<file path="config.mk">
export PLATFORM = ihp-sg13g2
export DESIGN_NAME = seg_scan_mux_flat
export DESIGN_NICKNAME = d
export VERILOG_FILES = /design/src/rtl/seg_pkg.sv /design/src/rtl/seg_scan_mux_if.sv /design/src/rtl/refresh_tick.sv /design/src/rtl/seg_scan_mux.sv /design/src/flat_wrapper.sv
export SDC_FILE = /design/constraint.sdc
export NUM_CORES = 1
export LEC_CHECK = 0
export BUFFER_PORTS_ARGS = -buffer_cell sg13g2_buf_4
export CELL_PAD_IN_SITES_DETAIL_PLACEMENT = 1
export CELL_PAD_IN_SITES_GLOBAL_PLACEMENT = 2
export CORE_UTILIZATION = 40
export DETAILED_ROUTE_END_ITERATION = 12
export PLACE_DENSITY = 0.8
export SYNTH_ARGS = -nofsm -noshare
export SYNTH_HDL_FRONTEND = slang
export SYNTH_SLANG_ARGS = --single-unit
</file>
<file path="constraint.sdc">
create_clock -name clk -period 1.59 [get_ports clk]
set_input_delay 0.159 -clock clk [delete_from_list [all_inputs] [get_ports clk]]
set_output_delay 0.159 -clock clk [all_outputs]
set_load 0.01 [all_outputs]
</file>
<file path="src/rtl/seg_pkg.sv">
// Shared constants for the 7-segment display blocks (scan mux, decoder, dividers).
package seg_pkg;
  localparam int NUM_DIGITS          = 4;
  localparam int DIGIT_W             = 4;
  localparam int DEFAULT_REFRESH_DIV = 100000;
  localparam logic [NUM_DIGITS-1:0] AN_ALL_OFF = 4'b1111;

  typedef logic [1:0] digit_idx_t;
endpackage

</file>
<file path="src/rtl/seg_scan_mux_if.sv">
// Bundle between a digit source/observer (master) and the scan mux (slave).
interface seg_scan_mux_if;
  import seg_pkg::*;

  logic [NUM_DIGITS*DIGIT_W-1:0] digits_in;
  logic                          load;
  logic                          blank_lz;
  logic [DIGIT_W-1:0]            bcd_out;
  logic [NUM_DIGITS-1:0]         an;
  digit_idx_t                    digit_sel;
  logic                          frame_start;

  modport master (
    output digits_in, load, blank_lz,
    input  bcd_out, an, digit_sel, frame_start
  );

  modport slave (
    input  digits_in, load, blank_lz,
    output bcd_out, an, digit_sel, frame_start
  );
endinterface

</file>
<file path="src/rtl/refresh_tick.sv">
// Free-running divider: tick is high for one cycle out of every REFRESH_DIV.
module refresh_tick #(
  parameter int REFRESH_DIV = seg_pkg::DEFAULT_REFRESH_DIV,
  parameter int CNT_W       = $clog2(REFRESH_DIV)
) (
  input  logic clk,
  input  logic rst_n,
  output logic tick
);
  localparam logic [CNT_W-1:0] LAST = CNT_W'(REFRESH_DIV - 1);

  logic [CNT_W-1:0] div;

  always_ff @(posedge clk) begin
    if (!rst_n) begin
      div <= '0;
    end else if (div == LAST) begin
      div <= '0;
    end else begin
      div <= div + CNT_W'(1);
    end
  end

  assign tick = (div == LAST);
endmodule

</file>
<file path="src/rtl/seg_scan_mux.sv">
// Time-multiplexed scan of a double-buffered 4-digit BCD value onto one
// common-anode digit at a time; new values commit only at frame wrap.
module seg_scan_mux
  import seg_pkg::*;
#(
  parameter int REFRESH_DIV = DEFAULT_REFRESH_DIV,
  parameter int CNT_W       = $clog2(REFRESH_DIV)
) (
  input  logic           clk,
  input  logic           rst_n,
  seg_scan_mux_if.slave  bus
);
  localparam int VAL_W = NUM_DIGITS * DIGIT_W;

  logic                  tick;
  logic [VAL_W-1:0]      disp, pend, disp_next;
  logic                  pend_valid;
  digit_idx_t            sel, sel_next;
  logic [DIGIT_W-1:0]    bcd;
  logic [NUM_DIGITS-1:0] an, an_next;
  logic                  frame_start;
  logic                  wrap;

  // Digit i (i>0) goes dark when it and every digit above it are zero.
  function automatic logic is_blanked(input logic [VAL_W-1:0] d,
                                      input digit_idx_t i,
                                      input logic en);
    logic all_zero;
    all_zero = 1'b1;
    for (int j = 1; j < NUM_DIGITS; j++) begin
      if (j >= int'(i)) all_zero = all_zero & (d[j*DIGIT_W +: DIGIT_W] == '0);
    end
    return en && (i != '0) && all_zero;
  endfunction

  refresh_tick #(
    .REFRESH_DIV (REFRESH_DIV),
    .CNT_W       (CNT_W)
  ) u_tick (
    .clk   (clk),
    .rst_n (rst_n),
    .tick  (tick)
  );

  always_comb begin
    wrap      = (sel == digit_idx_t'(NUM_DIGITS - 1));
    sel_next  = sel + digit_idx_t'(1);
    disp_next = disp;
    // A load coinciding with the wrap skips the pending buffer entirely.
    if (wrap) begin
      if (bus.load)       disp_next = bus.digits_in;
      else if (pend_valid) disp_next = pend;
    end
    an_next = is_blanked(disp_next, sel_next, bus.blank_lz)
              ? AN_ALL_OFF : ~(NUM_DIGITS'(1) << sel_next);
  end

  always_ff @(posedge clk) begin
    if (!rst_n) begin
      disp        <= '0;
      pend        <= '0;
      pend_valid  <= 1'b0;
      sel         <= '0;
      bcd         <= '0;
      an          <= 4'b1110;
      frame_start <= 1'b0;
    end else begin
      frame_start <= tick && wrap;
      if (tick && wrap) begin
        disp       <= disp_next;
        pend_valid <= 1'b0;
      end else if (bus.load) begin
        pend       <= bus.digits_in;
        pend_valid <= 1'b1;
      end
      if (tick) begin
        sel <= sel_next;
        bcd <= disp_next[sel_next*DIGIT_W +: DIGIT_W];
        an  <= an_next;
      end
    end
  end

  assign bus.bcd_out     = bcd;
  assign bus.an          = an;
  assign bus.digit_sel   = sel;
  assign bus.frame_start = frame_start;
endmodule

</file>
<file path="src/flat_wrapper.sv">
// flat-port wrapper written by rule: the top's interface ports become plain ports
module seg_scan_mux_flat import seg_pkg::*;
#(
  parameter int REFRESH_DIV = DEFAULT_REFRESH_DIV,
  parameter int CNT_W       = $clog2(REFRESH_DIV)
)
  (clk, rst_n, bus_digits_in, bus_load, bus_blank_lz, bus_bcd_out, bus_an, bus_digit_sel, bus_frame_start);
  seg_scan_mux_if bus_i ();
  input  logic clk;
  input  logic rst_n;
  input wire logic [$bits(bus_i.digits_in)-1:0] bus_digits_in;
  input wire logic [$bits(bus_i.load)-1:0] bus_load;
  input wire logic [$bits(bus_i.blank_lz)-1:0] bus_blank_lz;
  output wire logic [$bits(bus_i.bcd_out)-1:0] bus_bcd_out;
  output wire logic [$bits(bus_i.an)-1:0] bus_an;
  output wire logic [$bits(bus_i.digit_sel)-1:0] bus_digit_sel;
  output wire logic [$bits(bus_i.frame_start)-1:0] bus_frame_start;
  assign bus_i.digits_in = bus_digits_in;
  assign bus_i.load = bus_load;
  assign bus_i.blank_lz = bus_blank_lz;
  assign bus_bcd_out = bus_i.bcd_out;
  assign bus_an = bus_i.an;
  assign bus_digit_sel = bus_i.digit_sel;
  assign bus_frame_start = bus_i.frame_start;
  seg_scan_mux #(.REFRESH_DIV(REFRESH_DIV), .CNT_W(CNT_W)) u_core (.clk(clk), .rst_n(rst_n), .bus(bus_i));
endmodule
</file>
After elaboration in Yosys (flattened, before gate mapping). Index checks and enable logic that the tools add are counted.

Bits of input ports: 20. Logic and storage cells: 37. Flip-flop bits (word level): 61. Output and inout port bits: 11.

Add/sub/neg operators: 2. Shift operators: 2. Reductions and logical operators: 10. Equal/unequal tests: 2. Bitwise gates (word level): 5. Mux-type cells: 6. Magnitude comparators: 2.

Operators by type and width (count): $mux W16 (3); $add A17 B1 Y17 const B (1); $eq A17 B17 Y1 const B (1); $shiftx A16 B5 Y4 (1); $logic_not A4 Y1 (3); $mux W4 (1); $not A4 Y4 (1); $reduce_or A2 Y1 (2); $shl A1 B2 Y4 const A (1); $logic_and A1 B1 Y1 (3); $add A2 B1 Y2 const B (1); $and A1 B1 Y1 (2); $eq A2 B2 Y1 const B (1); $ge A1 B2 Y1 const A (1); $ge A2 B2 Y1 const A (1); $mux W1 (2); $not A1 Y1 (2); $reduce_and A2 Y1 (1); $reduce_bool A2 Y1 (1).

Longest topological paths before layout. Gate-level depths: netlist of run 1.

Depth after elaboration: 10. Depth in mapped cells: 7. Gate-level depth less buffers: 5.

Hierarchy. Synthesis of run 1 repeated with hierarchy kept, for this count alone.

Cell total of the unflattened synthesis: 357. Area, all modules: 6167.0 µm².

Modules (own cells, without submodules): seg_scan_mux (sequential area each 2155.5 µm², area each 4514.1 µm², instances 1, cells each 269); refresh_tick (sequential area each 832.8 µm², area each 1652.9 µm², instances 1, cells each 88).

Worst setup path after synthesis of run 1. OpenSTA, ideal clock, no wires.

Path type: reg-to-reg. Start point: register u_core.u_tick.div[0]. End point: register u_core.an[2], in the netlist u_core.bus.an[2]. Setup time: 0.126 ns. Period minus slack after synthesis: 1.235 ns. Required time: 1.464 ns. Cell stages (with the launch flop): 7. Buffers on the path: 1. Arrival: 1.109 ns. Setup slack: 0.355 ns. Cell sequence: dfrbpq_1 and4_1 nand2_1 nor3_1 buf_1 and4_1 o21ai_1.

Longest elaborated chain between the ends: 1.

Ends and longest elaborated chain: from (decl) (RTL line refresh_tick.sv:12) `logic [CNT_W-1:0] div;`; from (signal assigned) (RTL line refresh_tick.sv:20) `div <= div + CNT_W'(1);`; $eq A17 B17 Y1 (RTL line refresh_tick.sv:24) `assign tick = (div == LAST);`; to (signal assigned) (RTL line seg_scan_mux.sv:79) `an <= an_next;`; to (decl) (RTL line seg_scan_mux.sv:20) `logic [NUM_DIGITS-1:0] an, an_next;`.

Every way passes these cells. A chain may end at the register's enable or synchronous reset.

Worst setup path after layout of run 1.
Start point: register u_core.u_tick.div[0]. End point: register u_core.an[3], in the netlist u_core.bus.an[3].

The elaborated chain is that of the path after synthesis.

==> flow_metrics.py, run 1 <==
metrics = {
    "run_status": {
        "status": "complete, but fails checks",
        "violations": "max-fanout violations",
    },
    "global_route": {
        "grt_use_total_pct": 7.231,
        "antenna_found_initial": 0,
        "grt_pass1_wl_um": 20240,
        "grt_max_degree": 17,
        "overflow": 0,
        "grt_pass1_vias": 3134,
    },
    "power": {
        "p_seq_share_pct": 60.9,
        "power_frac_comb_pct": 5.0,
        "p_sw_w": 0.0005436,
        "p_leak_nw": 448.3,
        "sw_frac_of_total_pct": 15.52,
        "intPower_w": 0.002959,
        "irDropWorstVdd_v": 0.008918,
        "p_per_area_nw_per_um2": 465.4,
        "p_clk_share_pct": 34.1,
    },
    "route": {
        "wl_metal2_um": 6877,
        "drt_iter0_drc": 140,
        "wl_per_cell_um": 24.10,
        "vias": 2915,
        "wl_metal3_um": 5292,
        "wl_um": 12290,
        "post-route-drc-count": 0,
        "via_per_inst": 5.716,
        "drt-pass1-iter-count": 4,
        "dr_wl_metal4_um": 121,
        "ant_nets": 0,
    },
    "logic_synthesis": {
        "syn_area_um2": 6067,
        "synth_xor_area_share_pct": 4.067,
        "ys_ff_latch": 61,
        "synth_compound_area_share_pct": 9.112,
        "avgSynthCellArea_um2": 15.92,
        "synth_comb_area_leader": "simple AND/OR/NAND/NOR gates",
        "synth_top_area_share_pct": 49.26,
        "ys_types": 28,
        "synth.mux.area_fraction_pct": 2.751,
        "synth.area.top_cells": "dfrbpq_1 (49%), nor2_1 (4.2%), nand4_1 (4.1%)",
        "synth_warnings": 1,
        "synth-simple-area-share_pct": 31.04,
        "synth_top_cell_by_area": "dfrbpq_1",
        "syn_inst": 381,
        "ys_seq_area_share_pct": 49.26,
    },
    "min_path": {
        "hp-class": "in -> reg",
    },
    "clock_tree": {
        "cts_htree_levels": 4,
        "clock_latency_ns": 0.33,
        "cts_tree": "built",
        "cts_made_buffers": 17,
        "clock-sinks": 61,
        "cts_root_buf": "buf_4",
        "cts.clk_slew.worst_paths_ns": 0.03,
        "cts_max_path_buffers": 2,
        "cts-hold-fix-buffers": 0,
    },
    "floorplan": {
        "die_h_um": 158.2,
        "placementRows": 32,
        "dieArea_um2": 25010,
        "initial_utilization_pct": 40.82,
        "tap-cell-count": 0,
        "die_w_um": 158.2,
        "pin_count": 31,
        "core_um2": 14860,
    },
    "finish": {
        "layout_common_cells": "dfrbpq_1 (61), tiehi (61), buf_1 (39)",
        "nets": 529,
        "area_delta_synth_final_pct": 24.07,
        "drive_above_1_share_pct": 11.57,
        "antenna_cells": 0,
    },
    "sta": {
        "holdWs_ns": 0.05749,
        "finalMaxSlewViolations": 0,
        "hold_viol_final": 0,
        "finalCritPeriodShare_pct": 87.62,
        "slew_headroom_pct": 87.54,
        "fin_crit_ns": 1.393,
        "worst_pin_slew_ns": 0.3123,
        "drv_fanout": 1,
        "rsz0062_at_grt": "no",
        "finalSetupViolations": 0,
        "setup_slack_ns": 0.1968,
        "max_freq_mhz": 717.8,
        "finClkSkew_ns": 0.003783,
        "setup_tns_ns": 0,
    },
    "setup_path": {
        "path_cells": "and4_1 -> nand2_2 -> nor3_1 -> buf_1 -> buf_2 -> and4_1 -> o21ai_1",
        "cp_slowest_stage_delay_ns": 0.24,
        "crit_top_cell": "and4_1",
        "cp.required_ns": 1.79,
        "critPathTopFamily": "simple AND/OR/NAND/NOR gates",
        "cp_data_arrival_time_ns": 1.60,
        "cp_num_buf_inv": 2,
        "startpoint_type": "flip-flop",
        "crit_type": "reg -> reg",
        "crit_fanout": 8,
        "critical-path-slowest-cell": "dfrbpq_1",
        "cp-end-kind": "flip-flop",
    },
    "place": {
        "pre_cts_ws_ns": 0.09940,
        "gp_congestion": 0.4669,
        "io_buffer_count": 30,
        "dp_hpwl_um": 9876,
    },
    "run": {
        "maxCapViolCount": 0,
    },
}
-- final timing paths --
check	depth (start not counted)	end	slack, ns	start
worst max-delay path	7	u_core.bus.an[3]	0.20	u_core.u_tick.div[0]
worst min-delay path	3	u_core.pend[15]	0.06	rst_n
worst max register to register	7	u_core.bus.an[3]	0.20	u_core.u_tick.div[0]
worst min register to register	2	u_core.disp[1]	0.30	u_core.disp[1]
-- final cells by class --
type / instances / area [um2]
tie: 61 / 442.7
clock inverter: 3 / 16.33
clock buffer: 17 / 391.9
fill: 1034 / 7336
multi-input combinational: 288 / 2854
inverter: 5 / 27.22
timing repair buffer: 75 / 807.4
sequential: 61 / 2988
-- metrics by stage --
step	instances	power, W	area (um2)	utilization, %
after floorplan	441	0.002261	6503	-
after global placement	490	0.002321	7114	47.86
after detailed placement	490	0.002327	7114	47.86
after CTS	510	0.003533	7523	50.61
after global routing	510	0.003634	7528	50.65
final	510	0.003503	7528	50.65
-- cells by family (layout without fill, tap and decap cells) --
group / after synthesis / after routing
flip-flops: 61 / 61
AND/OR/NAND/NOR: 207 / 207
buffers and inverters: 31 / 100
XOR/XNOR: 17 / 17
multiplexers: 7 / 7
other: 1 / 61
AO/OA/AOI/OAI: 57 / 57
-- layer usage --
layer	GRT usage, %	share of wire [%]
Metal2	18.71	56
Metal3	11.06	43
Metal4	0	0.98
Metal5	0	0
-- sequential cells by signal (all words and copies together), names as in the netlist --
register	count
u_core.u_tick.div	17
u_core.disp	16
u_core.pend	16
u_core.bus.an	4
u_core.bus.bcd_out	4
u_core.bus.digit_sel	2
u_core.bus.frame_start	1
u_core.pend_valid	1
-- cell usage after synthesis --
cell type	n
dfrbpq_1	61
nor2_1	35
nand3_1	27
nand2_1	26
and2_1	25
buf_1	23
nand4_1	23
nor2b_1	22
o21ai_1	21
nand2b_1	19
a21oi_1	18
a22oi_1	16
nor3_1	11
xor2_1	9
xnor2_1	8
inv_1	5
mux2_1	5
and3_1	4
and4_1	4
nor4_1	4
and3_2	3
buf_2	3
a21o_1	2
mux4_1	2
or2_1	2
nor3_2	1
nor4_2	1
tiehi	1
-- power groups by stage --
stage,clock network (W),logic [W],registers [W]
3_5_place_dp,0,0.000174,0.00215
5_1_grt,0.00130,0.000198,0.00214
6_report,0.00119,0.000176,0.00213
3_3_place_gp,0,0.000170,0.00215
4_1_cts,0.00123,0.000175,0.00213
2_1_floorplan,0,0.000115,0.00215
-- tightest hold or removal path: cells and delay by family --
| family | cells | cell delay (ns) |
|---|---|---|
| AND/OR/NAND/NOR | 2 | 0.11 |
| buffers and inverters | 1 | 0.08 |
-- what timing repair did --
action,in CTS,in global routing
gates resized for setup,0,2
setup endpoints to repair,0,4
setup buffers,0,0
No activity file was read; power rests on OpenSTA's default activity.
==> run 2, diff against run 1 <==
--- a/config.mk
+++ b/config.mk
@@ -8,9 +8,9 @@
 export BUFFER_PORTS_ARGS = -buffer_cell sg13g2_buf_4
 export CELL_PAD_IN_SITES_DETAIL_PLACEMENT = 1
 export CELL_PAD_IN_SITES_GLOBAL_PLACEMENT = 2
-export CORE_UTILIZATION = 40
+export CORE_UTILIZATION = 35
 export DETAILED_ROUTE_END_ITERATION = 12
-export PLACE_DENSITY = 0.8
+export PLACE_DENSITY = 0.71
 export SYNTH_ARGS = -nofsm -noshare
 export SYNTH_HDL_FRONTEND = slang
 export SYNTH_SLANG_ARGS = --single-unit
==> flow_metrics.py, run 2 (synthesized netlist as in run 1, its figures left out) <==
metrics = {
    "sta": {
        "rsz0062_at_grt": "no",
        "hold_viol_final": 0,
        "max_freq_mhz": 705.8,
        "finalMaxSlewViolations": 0,
        "setup_slack_ns": 0.1732,
        "worst_pin_slew_ns": 0.3048,
        "finClkSkew_ns": 0.004019,
        "holdWs_ns": 0.06754,
        "setup_tns_ns": 0,
        "finalSetupViolations": 0,
        "fin_crit_ns": 1.417,
        "slew_headroom_pct": 87.85,
        "drv_fanout": 1,
        "finalCritPeriodShare_pct": 89.10,
    },
    "global_route": {
        "grt_pass1_vias": 3167,
        "grt_use_total_pct": 6.630,
        "antenna_found_initial": 0,
        "grt_pass1_wl_um": 21070,
        "overflow": 0,
        "grt_max_degree": 17,
    },
    "finish": {
        "regArea_um2": 2988,
        "final_cell_area_um2": 7475,
        "drive_above_1_share_pct": 11.86,
        "layout_common_cells": "dfrbpq_1 (61), tiehi (61), nor2_1 (35)",
        "area_delta_synth_final_pct": 23.21,
        "nets": 525,
        "largest_reg_flops": 17,
        "top_register": "u_core.u_tick.div",
        "fill_cells": 1201,
        "largestRegisters": "u_core.u_tick.div x17, u_core.disp x16, u_core.pend x16",
        "multiInputGateArea_um2": 2850,
        "antenna_cells": 0,
    },
    "floorplan": {
        "tap-cell-count": 0,
        "initial_utilization_pct": 36.03,
        "core_um2": 16840,
        "placementRows": 34,
        "die_w_um": 166.7,
        "die_h_um": 166.7,
        "dieArea_um2": 27780,
        "pin_count": 31,
    },
    "clock_tree": {
        "cts_max_path_buffers": 2,
        "cts_made_buffers": 17,
        "cts_htree_levels": 4,
        "cts_tree": "built",
        "cts.clk_slew.worst_paths_ns": 0.03,
        "cts_root_buf": "buf_4",
        "clock_latency_ns": 0.33,
        "clock-sinks": 61,
    },
    "power": {
        "intPower_w": 0.002958,
        "irDropWorstVdd_v": 0.004656,
        "power_frac_comb_pct": 5.0,
        "p_sw_w": 0.0005705,
        "p_per_area_nw_per_um2": 472.2,
        "p_clk_share_pct": 34.6,
        "p_total_w": 0.003530,
        "p_leak_nw": 572.4,
        "sw_frac_of_total_pct": 16.17,
        "p_seq_share_pct": 60.4,
    },
    "setup_path": {
        "r2r_setup_slack_ns": 0.17,
        "startpoint_type": "flip-flop",
        "cp_slowest_stage_delay_ns": 0.23,
        "cp.required_ns": 1.78,
        "path_cells": "and4_1 -> nand2_1 -> nor3_1 -> buf_2 -> buf_1 -> nand4_1 -> o21ai_1",
        "crit_type": "reg -> reg",
        "cp-end-kind": "flip-flop",
        "critical-path-slowest-cell": "dfrbpq_1",
        "critPathTopFamily": "simple AND/OR/NAND/NOR gates",
        "r2r-end": "u_core.disp[3]",
        "cp_num_buf_inv": 2,
        "cp_data_arrival_time_ns": 1.61,
        "crit_fanout": 7,
        "path_depth": 7,
        "worstRegToRegCells": 7,
        "r2r_start": "u_core.u_tick.div[0]",
    },
    "min_path": {
        "hp-class": "in -> reg",
        "whs_endpoint": "u_core.bus.an[0]",
        "hold_path_depth": 3,
        "worst_hold_startpoint": "rst_n",
    },
    "run": {
        "maxCapViolCount": 0,
    },
    "route": {
        "via_per_inst": 5.739,
        "drt_iter0_drc": 107,
        "drt-pass1-iter-count": 4,
        "post-route-drc-count": 0,
        "wl_per_cell_um": 25.24,
        "ant_nets": 0,
        "wl_um": 12770,
        "vias": 2904,
    },
    "place": {
        "place_area_um2": 7049,
        "pre_cts_ws_ns": 0.08542,
        "io_buffer_count": 30,
        "dp_hpwl_um": 9913,
        "gp_congestion": 0.4780,
    },
    "run_status": {
        "violations": "max-fanout violations",
        "status": "complete, but fails checks",
    },
}
## run 2: changes by cell type in the layout (fill, tap and decap cells not counted)
cell / delta
buf_1: -6
buf_2: +3
buf_4: +1
buf_8: -2
nand2_1: +1
nand2_2: -1
## run 2: what timing repair did
| item | in CTS | in global routing |
|---|---|---|
| hold endpoints to repair | 0 | 0 |
| hold buffers | 0 | 0 |
| resized for setup | 0 | 2 |
| setup buffers | 0 | 1 |
| endpoints found under the setup margin | 0 | 16 |
## run 2: power groups by stage
stage / clock, W / combinational (W) / sequential, W
after floorplan: 0 / 0.000115 / 0.00215
after detailed placement: 0 / 0.000177 / 0.00215
after global placement: 0 / 0.000175 / 0.00215
after CTS: 0.00126 / 0.000177 / 0.00213
after global routing: 0.00134 / 0.000200 / 0.00214
final: 0.00122 / 0.000178 / 0.00213
## run 2: through the flow
| step | instances | util, % |
|---|---|---|
| after global placement | 485 | 41.86 |
| after CTS | 505 | 44.28 |
| after floorplan | 441 | - |
| final | 506 | 44.39 |
| after detailed placement | 485 | 41.86 |
| after global routing | 506 | 44.39 |
## run 2: worst register-to-register path: cells and delay by family (launching register included)
kind	cells	stage delay [ns]
buffers and inverters	2	0.32
DFF	1	0.23
and+or+nand+nor	4	0.67
AOI/OAI and AO/OA	1	0.06
## run 2: final cells by class
type                    instances  area share, %
clock buffers                  17          5.243
inverters                       5         0.3641
clock inverters                 3         0.2184
multi-input cells             288          38.13
flip-flops and latches         61          39.98
tie cells                      61          5.922
repair buffers                 71          10.15
## run 2: worst max path at each step
stage | from | to | slack (ns)
floorplan | u_core.u_tick.div[0] | u_core.bus.an[2] | 0.35
global placement | u_core.u_tick.div[9] | u_core.pend[0] | 0.11
detailed placement | u_core.u_tick.div[9] | u_core.bus.bcd_out[1] | 0.09
CTS | u_core.u_tick.div[9] | u_core.disp[3] | 0.07
global route | u_core.u_tick.div[0] | u_core.bus.bcd_out[1] | 0.03
finish | u_core.u_tick.div[0] | u_core.disp[3] | 0.17
## run 2: routing by layer
layer	vias to the layer above	wire [um]	track usage [%]
Metal5	-	0	0
Metal4	0	82	0
Metal3	15	5602	10.34
Metal2	1326	7087	16.93
Metal1	1563	-	-
==> run 3, diff against run 2 <==
--- a/config.mk
+++ b/config.mk
@@ -11,6 +11,8 @@
 export CORE_UTILIZATION = 35
 export DETAILED_ROUTE_END_ITERATION = 12
 export PLACE_DENSITY = 0.71
+export REMOVE_ABC_BUFFERS = 1
+export SKIP_LAST_GASP = 1
 export SYNTH_ARGS = -nofsm -noshare
 export SYNTH_HDL_FRONTEND = slang
 export SYNTH_SLANG_ARGS = --single-unit
==> flow_metrics.py, run 3 (synthesized netlist as in run 1, its figures left out) <==
metrics = {
    "run_status": {
        "status": "complete, but fails checks",
        "violations": "max-fanout violations",
    },
    "finish": {
        "layout_common_cells": "dfrbpq_1 (61), tiehi (61), buf_1 (41)",
        "largest_reg_flops": 17,
        "drive_above_1_share_pct": 11.50,
        "nets": 532,
        "fill_cells": 1205,
        "top_register": "u_core.u_tick.div",
        "antenna_cells": 0,
        "area_delta_synth_final_pct": 24.16,
        "final_cell_area_um2": 7533,
        "regArea_um2": 2988,
        "largestRegisters": "u_core.u_tick.div x17, u_core.disp x16, u_core.pend x16",
        "fin_util_pct": 44.73,
        "multiInputGateArea_um2": 2850,
    },
    "route": {
        "drt_iter0_drc": 119,
        "drt-pass1-iter-count": 4,
        "wl_um": 12700,
        "ant_nets": 0,
        "vias": 2932,
        "wl_per_cell_um": 24.76,
        "via_per_inst": 5.715,
        "post-route-drc-count": 0,
    },
    "sta": {
        "holdWs_ns": 0.09763,
        "fin_crit_ns": 1.405,
        "slew_headroom_pct": 89.84,
        "finalCritPeriodShare_pct": 88.35,
        "max_freq_mhz": 711.8,
        "rsz0062_at_grt": "no",
        "setup_tns_ns": 0,
        "finClkSkew_ns": 0.004618,
        "finalSetupViolations": 0,
        "worst_pin_slew_ns": 0.2546,
        "drv_fanout": 1,
        "finalMaxSlewViolations": 0,
        "hold_viol_final": 0,
    },
    "clock_tree": {
        "cts.clk_slew.worst_paths_ns": 0.03,
        "cts_setup_buffers": 0,
        "clock_latency_ns": 0.33,
        "cts_tree": "built",
        "cts_root_buf": "buf_4",
        "cts_htree_levels": 4,
        "cts.repair.resized": 0,
        "cts-hold-fix-buffers": 0,
        "cts_max_path_buffers": 2,
        "cts_made_buffers": 17,
        "clock-sinks": 61,
    },
    "setup_path": {
        "cp_data_arrival_time_ns": 1.61,
        "crit_type": "reg -> reg",
        "path_depth": 7,
        "cp_slowest_stage_delay_ns": 0.26,
        "startpoint_type": "flip-flop",
        "r2r-end": "u_core.bus.digit_sel[1]",
        "cp_num_buf_inv": 2,
        "cp-end-kind": "flip-flop",
        "worstSetupEndpoint": "u_core.bus.digit_sel[1]",
        "critPathTopFamily": "simple AND/OR/NAND/NOR gates",
        "worstRegToRegCells": 7,
        "r2r_setup_slack_ns": 0.19,
        "crit_start": "u_core.u_tick.div[7]",
        "path_cells": "nor2b_1 -> nand4_1 -> nor3_1 -> buf_2 -> buf_1 -> nand3_1 -> a21oi_1",
        "r2r_start": "u_core.u_tick.div[7]",
        "cp.required_ns": 1.79,
        "crit_fanout": 8,
        "critical-path-slowest-cell": "nor3_1",
    },
    "place": {
        "dp_hpwl_um": 9900,
        "io_buffer_count": 30,
        "place_area_um2": 7125,
        "gp_congestion": 0.4667,
    },
    "global_route": {
        "grt_pass1_wl_um": 20360,
        "grt_max_degree": 17,
        "grt_pass1_vias": 3161,
        "antenna_found_initial": 0,
        "grt_use_total_pct": 6.495,
        "overflow": 0,
    },
    "floorplan": {
        "initial_utilization_pct": 36.03,
        "dieArea_um2": 27780,
        "core_um2": 16840,
        "pin_count": 31,
        "placementRows": 34,
        "tap-cell-count": 0,
        "die_w_um": 166.7,
        "die_h_um": 166.7,
    },
    "min_path": {
        "hp-class": "in -> reg",
    },
    "power": {
        "sw_frac_of_total_pct": 15.99,
        "irDropWorstVdd_v": 0.009815,
        "p_seq_share_pct": 60.4,
        "p_sw_w": 0.0005639,
        "p_leak_nw": 568.6,
        "p_per_area_nw_per_um2": 468.2,
        "power_frac_comb_pct": 5.0,
        "p_clk_share_pct": 34.5,
        "intPower_w": 0.002963,
    },
    "run": {
        "maxCapViolCount": 0,
    },
}
run 3: cell types whose count changed in the layout (fill, tap and decap cells not counted), sizes merged:
cell / change
buf: +7
run 3: power groups by stage:
stage / clock, W / sequential [W] / combinational, W
after detailed placement: 0 / 0.00215 / 0.000177
final: 0.00122 / 0.00213 / 0.000178
after floorplan: 0 / 0.00215 / 0.0000975
after global placement: 0 / 0.00215 / 0.000176
after CTS: 0.00125 / 0.00213 / 0.000178
after global routing: 0.00132 / 0.00213 / 0.000201
run 3: layout make-up:
class	count	area share (%)
flip-flops and latches	61	39.67
multi-input cells	288	37.84
repair buffers	78	10.84
tie cells	61	5.877
clock buffers	17	5.202
inverters	5	0.3613
clock inverters	3	0.2168
run 3: how the worst min path moves through the flow:
stage / start / cells after the start / end / slack, ns
floorplan: rst_n / 1 / u_core.bus.an[2] / 0.22
global placement: u_core.disp[3] / 2 / u_core.disp[3] / 0.29
detailed placement: u_core.disp[3] / 2 / u_core.disp[3] / 0.29
CTS: rst_n / 3 / u_core.pend[3] / 0.1
global route: bus_digits_in[0] / 4 / u_core.pend[0] / 0.10
finish: rst_n / 3 / u_core.pend[3] / 0.1
run 3: worst min-delay path, cell delays in order:
cell and delay (ns):
buf_4 0.10, a22oi_1 0.07, nand3_1 0.05
run 3: metal layers:
metal / vias up / GRT usage [%] / wire length [um]
Metal5: - / 0 / 0
Metal4: 0 / 0.1305 / 330
Metal3: 42 / 10.60 / 5798
Metal2: 1313 / 15.84 / 6573
Metal1: 1577 / - / -
run 3: stage by stage:
step	setup WS [ns]	std cells	total power [W]
floorplan	-0.1245	415	0.002243
global placement	0.2007	493	0.002326
detailed placement	0.1851	493	0.002328
CTS	0.1652	513	0.003561
global route	0.02609	513	0.003658
finish	0.1852	513	0.003527
